## src/rtl/fixed_point_adder_pipe.sv

```systemverilog
// Two-stage pipelined signed fixed-point add/subtract with valid/ready flow control.
// S1 forms the exact sum on a common binary point; S2 converts it to the C format
// with optional round-half-up and saturation, and drives c/ovf/out_valid directly.
module fixed_point_adder_pipe #(
    parameter int A_FRAC_LEN = 2,
    parameter int A_WORD_LEN = 4,
    parameter int B_FRAC_LEN = 3,
    parameter int B_WORD_LEN = 7,
    parameter int C_FRAC_LEN = 2,
    parameter int C_WORD_LEN = 7,
    parameter int ROUND_MODE = 0,
    parameter int SATURATE   = 1
) (
    input  logic                  clk,
    input  logic                  rst_n,
    input  logic                  in_valid,
    output logic                  in_ready,
    input  logic [A_WORD_LEN-1:0] a,
    input  logic [B_WORD_LEN-1:0] b,
    input  logic                  op_sub,
    output logic                  out_valid,
    input  logic                  out_ready,
    output logic [C_WORD_LEN-1:0] c,
    output logic                  ovf
);
    // Common binary point for the exact sum: widest fraction, widest integer part,
    // plus one bit so the add/subtract can never overflow.
    localparam int F  = (A_FRAC_LEN > B_FRAC_LEN) ? A_FRAC_LEN : B_FRAC_LEN;
    localparam int AI = A_WORD_LEN - A_FRAC_LEN;
    localparam int BI = B_WORD_LEN - B_FRAC_LEN;
    localparam int I  = (AI > BI) ? AI : BI;
    localparam int SW = I + F + 1;

    // Conversion shifts: exactly one of these is nonzero (or both zero).
    localparam int LSH    = (C_FRAC_LEN >= F) ? C_FRAC_LEN - F : 0;
    localparam int RSH    = (C_FRAC_LEN >= F) ? 0 : F - C_FRAC_LEN;
    localparam int RND_SH = (RSH > 0) ? RSH - 1 : 0;

    // Working width keeps headroom above both the shifted sum and the C range, so the
    // rounding increment and the range compare never wrap.
    localparam int WW = SW + LSH + C_WORD_LEN + 2;

    localparam logic signed [WW-1:0] RND  =
        {{(WW-1){1'b0}}, (ROUND_MODE != 0) && (RSH > 0)} << RND_SH;
    localparam logic signed [WW-1:0] CMAX =
        {{(WW-C_WORD_LEN+1){1'b0}}, {(C_WORD_LEN-1){1'b1}}};
    localparam logic signed [WW-1:0] CMIN =
        {{(WW-C_WORD_LEN+1){1'b1}}, {(C_WORD_LEN-1){1'b0}}};

    logic                  s1_valid, s2_valid;
    logic signed [SW-1:0]  s1_sum;
    logic                  adv1, adv2;

    logic signed [SW-1:0]  a_al, b_al, sum_d;
    logic signed [WW-1:0]  ext, conv;
    logic                  ovf_d;
    logic [C_WORD_LEN-1:0] c_d;

    // Handshake: a stage may load when it is empty or its contents move on.
    always_comb begin
        adv2     = !s2_valid || out_ready;
        adv1     = !s1_valid || adv2;
        in_ready = adv1;
    end

    assign out_valid = s2_valid;

    // S1 datapath: align both operands to F fractional bits and add/subtract exactly.
    always_comb begin
        a_al  = $signed({{(SW-A_WORD_LEN){a[A_WORD_LEN-1]}}, a}) <<< (F - A_FRAC_LEN);
        b_al  = $signed({{(SW-B_WORD_LEN){b[B_WORD_LEN-1]}}, b}) <<< (F - B_FRAC_LEN);
        sum_d = op_sub ? (a_al - b_al) : (a_al + b_al);
    end

    // S2 datapath: rescale to C, optional round-half-up, then range check and clamp/wrap.
    always_comb begin
        ext   = {{(WW-SW){s1_sum[SW-1]}}, s1_sum};
        conv  = ((ext <<< LSH) + RND) >>> RSH;
        ovf_d = (conv > CMAX) || (conv < CMIN);
        c_d   = conv[C_WORD_LEN-1:0];
        if (ovf_d && (SATURATE != 0))
            c_d = conv[WW-1] ? {1'b1, {(C_WORD_LEN-1){1'b0}}}
                             : {1'b0, {(C_WORD_LEN-1){1'b1}}};
    end

    // Pipeline registers; reset drops everything in flight and clears the outputs.
    always_ff @(posedge clk) begin
        if (!rst_n) begin
            s1_valid <= 1'b0;
            s2_valid <= 1'b0;
            s1_sum   <= '0;
            c        <= '0;
            ovf      <= 1'b0;
        end else begin
            if (adv1) begin
                s1_valid <= in_valid;
                if (in_valid) s1_sum <= sum_d;
            end
            if (adv2) begin
                s2_valid <= s1_valid;
                if (s1_valid) begin
                    c   <= c_d;
                    ovf <= ovf_d;
                end
            end
        end
    end
endmodule

```

## config.mk

```make
export PLATFORM = ihp-sg13g2
export DESIGN_NAME = fixed_point_adder_pipe
export DESIGN_NICKNAME = d
export VERILOG_FILES = /design/src/rtl/fixed_point_adder_pipe.sv
export SDC_FILE = /design/constraint.sdc
export NUM_CORES = 1
export LEC_CHECK = 0
export BUFFER_PORTS_ARGS = -buffer_cell sg13g2_buf_2
export CAP_MARGIN = 40
export CORE_UTILIZATION = 40
export CTS_BUF_LIST = sg13g2_buf_4 sg13g2_buf_8 sg13g2_buf_16
export CTS_CLUSTER_DIAMETER = 200
export DETAILED_ROUTE_END_ITERATION = 8
export SYNTH_ARGS = -nofsm -noshare
export SYNTH_HDL_FRONTEND = slang
export SYNTH_SLANG_ARGS = --single-unit
export TNS_END_PERCENT = 5
```

## constraint.sdc

```tcl
create_clock -name clk -period 1.4 [get_ports clk]
set_input_delay 0.14 -clock clk [delete_from_list [all_inputs] [get_ports clk]]
set_output_delay 0.14 -clock clk [all_outputs]
set_load 0.05 [all_outputs]
```

==> results of run 1 <==
-- final timing paths --
check | start | endpoint | cells past startpoint
worst max-delay path | out_valid$_SDFFE_PN0P_ | s1_sum[4]$_SDFFE_PN0P_ | 7
worst min-delay path | in_valid | s1_valid$_SDFFE_PN0P_ | 3
worst max register to register | out_valid$_SDFFE_PN0P_ | s1_sum[4]$_SDFFE_PN0P_ | 7
worst min register to register | s1_sum[1]$_SDFFE_PN0P_ | s1_sum[1]$_SDFFE_PN0P_ | 2
-- critical path: stages, from the launching register on --
cell and delay [ns]:
dfrbpq_1 0.18, nor2b_1 0.20, nand2_1 0.16, nand2_2 0.10, buf_1 0.12, nor3_1 0.07
nand2b_1 0.05, nand4_1 0.10
-- placed cells by master, fill, tap and decap left out, types with 2 or more instances in the layout --
cell / Yosys / layout
a21oi_1: 11 / 11
a221oi_1: 3 / 3
a22oi_1: 3 / 3
and2_1: 11 / 11
and3_1: 2 / 2
buf_1: 3 / 8
buf_2: 1 / 24
buf_4: 3 / 5
dfrbpq_1: 16 / 16
inv_1: 5 / 5
mux2_1: 8 / 8
nand2_1: 11 / 11
nand2b_1: 9 / 9
nand3_1: 11 / 11
nand4_1: 6 / 6
nor2_1: 13 / 13
nor2b_1: 10 / 10
nor2b_2: 2 / 2
nor3_1: 5 / 5
o21ai_1: 10 / 10
or2_1: 2 / 2
or3_1: 3 / 3
tiehi: 1 / 16
xnor2_1: 4 / 4
-- power groups by stage --
stage                     registers [mW]  logic [mW]  clock network [mW]
after floorplan                    0.679       0.144                   0
after global placement             0.668       0.196                   0
after detailed placement           0.669       0.202                   0
after CTS                          0.663       0.202               0.241
after global routing               0.664       0.227               0.263
final                              0.662       0.201               0.234
-- kinds of logic after synthesis --
family / Yosys count / synth area share (%)
mux: 9 / 7.05
xor+xnor: 5 / 3.10
simple gates: 90 / 35.9
flops: 16 / 33.5
compound gates: 29 / 12.6
other cells: 2 / 0.620
buf+inv: 14 / 7.29
-- metrics by stage --
| step | cells | power, mW | cell area, um2 |
|---|---|---|---|
| after CTS | 208 | 1.11 | 2650 |
| after global placement | 203 | 0.865 | 2580 |
| after floorplan | 180 | 0.824 | 2450 |
| after detailed placement | 203 | 0.871 | 2580 |
| final | 208 | 1.10 | 2650 |
| after global routing | 208 | 1.15 | 2650 |
-- metal layers --
layer	global-route usage, %	up-vias	part of all wire, %
Metal4	0	0	1.1
Metal2	13.4	500	56
Metal1	-	655	-
Metal3	7.51	15	43
Metal5	0	-	0
-- cell type report --
class                   instances  area share, %
repair buffers                 32           10.4
clock buffers                   5           2.73
multi-input cells             133           51.7
tie cells                      17           4.65
inverters                       5           1.03
flip-flops and latches         16           29.5
-- sequential cells by signal, indices dropped and copies added (netlist names) --
name       cells
c              7
s1_sum         7
out_valid      1
s1_valid       1
==> results.txt, run 1 <==
TAP cells -> 0
Die X -> 111 um
Core Region -> 0.00545 mm2
initial DRC count -> 44
top-count cell post-synth -> dfrbpq_1
Skew-Pair Late Insertion Delay -> 0.18 ns
CP Capture Type -> register
post-CTS setup buffers -> 0
DR WL Metal3 -> 1.76 mm
DIE HEIGHT -> 111 um
vias per inst -> 5.63
Area growth, synth to finish -> 13.4%
share of cells above drive strength 1 -> 17.3%
RD Place Congestion -> 0.504
die area -> 0.0124 mm2
setup violators final -> 0
FP Rows -> 19
worst hold slack -> 0.185 ns
CP arrival -> 1.17 ns
input/output buffers -> 24
FMAX -> 899 MHz
initial antenna violation count -> 0
maximum fanout along the worst path -> 6
CP required -> 1.45 ns
dpl ws -> 0.263 ns
top post-synthesis cells by count -> dfrbpq_1 (16), nor2_1 (13)
largest net degree at the start of global routing -> 9
pins over their fanout limit -> 0
top cell type's share of synthesized area -> 33.5%
routed wl Metal4 -> 46 um
clock-pin slew on the worst setup and hold paths -> 0.04 ns
area of the multi-input gates -> 0.00137 mm2
Metal2 WL -> 2.31 mm
CTS Buffer Depth -> 2
Worst Tran Pin Value -> 0.259 ns
Sink Count -> 16
total number of vias -> 1170
FF+latch count, synth -> 16
final worst slack -> 0.287 ns
Hold Buf Count CTS -> 0
Mapped Area -> 0.00234 mm2
switching share of total power -> 20.5%
cell taking the most area after synthesis -> dfrbpq_1
Synth Instances -> 165
drt pass-1 iters -> 4
number of routed nets with antenna violations -> 0
HPWL Detailed -> 3.45 mm
warnings from Yosys -> 1
Seq/Total Area, Yosys -> 33.5%
Initial Util -> 43.0%
Slew headroom -> 89.7%
drt drc -> 0
VDD IR max -> 0.000923 V
Nets -> 226
static leakage -> 186 nW
# H-tree levels -> 2
Tmin final -> 1.11 ns
FILL cells -> 332
CTS Buf Count -> 5
Root Driver -> buf_4
Distinct cells, synth -> 36
Antenna diodes -> 0
Max Cap Viol -> 0
NetSw -> 0.225 mW
Hold Fails Final Rpt -> 0
routed len/inst -> 19.8 um
All-Layer GR Usage -> 5.05%
Flop pwr share -> 60.4%
power per cell area -> 413 mW/mm2
Max Clock Skew -> 0.00331 ns
RSZ-0062 raised after global routing -> no
worst reg-to-reg setup slack -> 0.29 ns
Area contributors post-synth -> dfrbpq_1 (33%), mux2_1 (6.2%), a21oi_1 (4.3%)
outcome -> finished, final reports clean
max-slew violations -> 0
Post-Route WL -> 4.11 mm
period utilization -> 79.5%
Mean Syn Cell Area -> 14.2 um2
Hold Crit Class -> input port to register
Sequential Area -> 784 um2
ys flop type -> dfrbpq_1
CTS tree -> built
grt total ovfl -> 0
first-pass GRT wire length -> 7.13 mm
Power Internal -> 0.872 mW
kind of critical path -> register to register
Clock power frac -> 21.3%
part of the power in combinational logic -> 18.3%
top-level I/O count -> 26
element type at the critical path start -> register
fin util -> 48.7%
setup TNS -> 0 ns
vias in the first global route -> 1206
PostCTS Resize Cnt -> 0
(Power assumes the default switching activity.)
==> run 2: changes to the inputs <==
--- a/config.mk
+++ b/config.mk
@@ -5,6 +5,7 @@
 export SDC_FILE = /design/constraint.sdc
 export NUM_CORES = 1
 export LEC_CHECK = 0
+export ABC_AREA = 1
 export BUFFER_PORTS_ARGS = -buffer_cell sg13g2_buf_2
 export CAP_MARGIN = 40
 export CORE_UTILIZATION = 40
==> constraint.sdc (replaced) <==
create_clock -name clk -period 1 [get_ports clk]
set_input_delay 0.1 -clock clk [delete_from_list [all_inputs] [get_ports clk]]
set_output_delay 0.1 -clock clk [all_outputs]
set_load 0.05 [all_outputs]
==> results.txt, run 2 <==
grt total ovfl -> 0
# H-tree levels -> 2
Max Clock Skew -> 0.00191 ns
final worst slack -> 0.124 ns
max-slew violations -> 0
clock-pin slew on the worst setup and hold paths -> 0.03 ns
WHS Endpoint -> c[3]$_SDFFE_PN0P_
top cell type's share of synthesized area -> 41.5%
Post-Route WL -> 3.08 mm
Synth Instances -> 148
Placed Cells incl. Taps -> 196
Slew headroom -> 92.6%
drt drc -> 0
Non-Filler Instances -> 201
most common cell after layout, fill and taps aside -> inv_1
Hold Fails Final Rpt -> 0
biggest regs -> c x7, s1_sum x7
CTS Buf Count -> 5
Max Cap Viol -> 0
top-count cell post-synth -> inv_1
input/output buffers -> 24
Initial Util -> 43.2%
Seq/Total Area, Yosys -> 41.5%
element type at the critical path start -> register
pins over their fanout limit -> 0
largest net degree at the start of global routing -> 9
total number of vias -> 977
die area -> 0.0108 mm2
Hold Buf Count CTS -> 0
number of routed nets with antenna violations -> 0
top post-synthesis cells by count -> inv_1 (25), nand2_1 (24), a21oi_1 (20)
TAP cells -> 0
initial DRC count -> 73
Nets -> 219
CTS Buffer Depth -> 2
outcome -> finished, final reports clean
Mean Syn Cell Area -> 12.8 um2
Antenna diodes -> 0
ys flop type -> dfrbpq_1
RSZ-0062 raised after global routing -> no
routed len/inst -> 15.3 um
final instance area -> 0.00235 mm2
Die X -> 104 um
Root Driver -> buf_4
WHS Path Cells -> 3
VDD IR max -> 0.00248 V
Post-DP Area -> 0.00227 mm2
CTS tree -> built
top-level I/O count -> 26
first-pass GRT wire length -> 5.26 mm
FF-to-FF Start -> out_valid$_SDFFE_PN0P_
vias per inst -> 4.86
power per cell area -> 648 mW/mm2
Mapped Area -> 0.00189 mm2
setup violators final -> 0
worst hold slack -> 0.115 ns
All-Layer GR Usage -> 4.52%
worst reg-to-reg setup slack -> 0.17 ns
static leakage -> 132 nW
Skew-Pair Late Insertion Delay -> 0.18 ns
Hold Crit Start -> rst_n
Distinct cells, synth -> 18
Area growth, synth to finish -> 24.3%
share of cells above drive strength 1 -> 18.4%
Tmin final -> 0.876 ns
Core Region -> 0.00438 mm2
maximum fanout along the worst path -> 3
Hold Crit Class -> input port to register
FF+latch count, synth -> 16
CP required -> 0.90 ns
vias in the first global route -> 972
FP Rows -> 17
RR Endpoint -> s1_sum[2]$_SDFFE_PN0P_
Area contributors post-synth -> dfrbpq_1 (41%), a21oi_1 (9.6%), nand2_1 (9.2%)
initial antenna violation count -> 0
period utilization -> 87.6%
CP arrival -> 0.78 ns
FMAX -> 1140 MHz
Worst Tran Pin Value -> 0.186 ns
cell taking the most area after synthesis -> dfrbpq_1
HPWL Detailed -> 2.59 mm
DIE HEIGHT -> 104 um
dpl ws -> -0.0364 ns
warnings from Yosys -> 1
RD Place Congestion -> 0.474
drt pass-1 iters -> 4
CP Capture Type -> output pin
Sink Count -> 16
kind of critical path -> register to output pin
commonest cells after routing, fill and taps aside -> inv_1 (25), nand2_1 (24), buf_2 (24)
Worst Reg2Reg Path Length in Cells -> 6
[run 2: cell count changes in the layout (fill, tap and decap cells not counted), moves of 4 or more]
cell / before / now
buf_1: 8 / 14
mux2_1: 8 / 0
a21oi_1: 11 / 20
nor3_1: 5 / 0
nand2_2: 1 / 5
nand2_1: 11 / 24
inv_1: 5 / 25
nor2b_1: 10 / 2
o21ai_1: 10 / 16
and2_1: 11 / 2
nor2_1: 13 / 7
nand2b_1: 9 / 3
nand4_1: 6 / 0
xor2_1: 1 / 5
[run 2: worst max-delay path, cell delays in order, from the launching register on]
cell      delay (ns)
dfrbpq_1        0.18
nand2b_1        0.09
nor2_1          0.11
inv_1           0.07
buf_2           0.14
[run 2: stage by stage]
stage | utilization (%) | power (mW) | setup TNS, ns
6_report | 53.6 | 1.52 | 0
5_1_grt | 53.6 | 1.59 | 0
4_1_cts | 53.6 | 1.53 | 0
3_5_place_dp | 51.9 | 1.21 | -0.0602
3_3_place_gp | 51.9 | 1.20 | -0.0219
2_1_floorplan | - | 1.13 | 0
[run 2: area by class of cell]
| class | count | area [um2] |
|---|---|---|
| tie | 17 | 123 |
| clock buffer | 5 | 72.6 |
| inverter | 25 | 136 |
| fill | 282 | 2030 |
| timing repair buffer | 39 | 334 |
| sequential | 16 | 784 |
| multi-input combinational | 99 | 900 |
[run 2: power by group]
group          internal (mW)  switching [mW]
logic                  0.102           0.160
registers              0.924          0.0148
clock network          0.183           0.140
total                   1.21           0.315
[run 2: kinds of logic (layout without fill, tap and decap cells)]
| kind of cell | after synthesis | count (layout) | share of synthesized area [%] |
|---|---|---|---|
| and+or+nand+nor | 55 | 55 | 24.0 |
| AOI/OAI and AO/OA | 36 | 36 | 17.3 |
| buffers and inverters | 31 | 69 | 10.4 |
| DFF | 16 | 16 | 41.5 |
| xor gates and xnor gates | 8 | 8 | 6.14 |
| other | 2 | 17 | 0.768 |
[run 2: repair_timing]
item | 4_1_cts | 5_1_grt
setup endpoints to repair | 0 | 1
setup buffers | 0 | 0
gates resized for setup | 0 | 1
[run 2: worst max path at each step]
stage,startpoint,endpoint,slack (ns),cells past startpoint
5_1_grt,out_valid$_SDFFE_PN0P_,in_ready,0.04,4
2_1_floorplan,out_valid$_SDFFE_PN0P_,s1_sum[1]$_SDFFE_PN0P_,0.009,6
4_1_cts,out_valid$_SDFFE_PN0P_,s1_sum[2]$_SDFFE_PN0P_,0.11,6
3_3_place_gp,a[1],s1_sum[6]$_SDFFE_PN0P_,-0.02,13
6_report,out_valid$_SDFFE_PN0P_,in_ready,0.12,4
3_5_place_dp,a[1],s1_sum[6]$_SDFFE_PN0P_,-0.04,13
[run 2: metal layers]
metal / vias up / wire [um] / track usage, %
Metal1: 564 / - / -
Metal2: 399 / 1780 / 12.5
Metal3: 14 / 1270 / 6.39
Metal4: 0 / 36 / 0
Metal5: - / 0 / 0
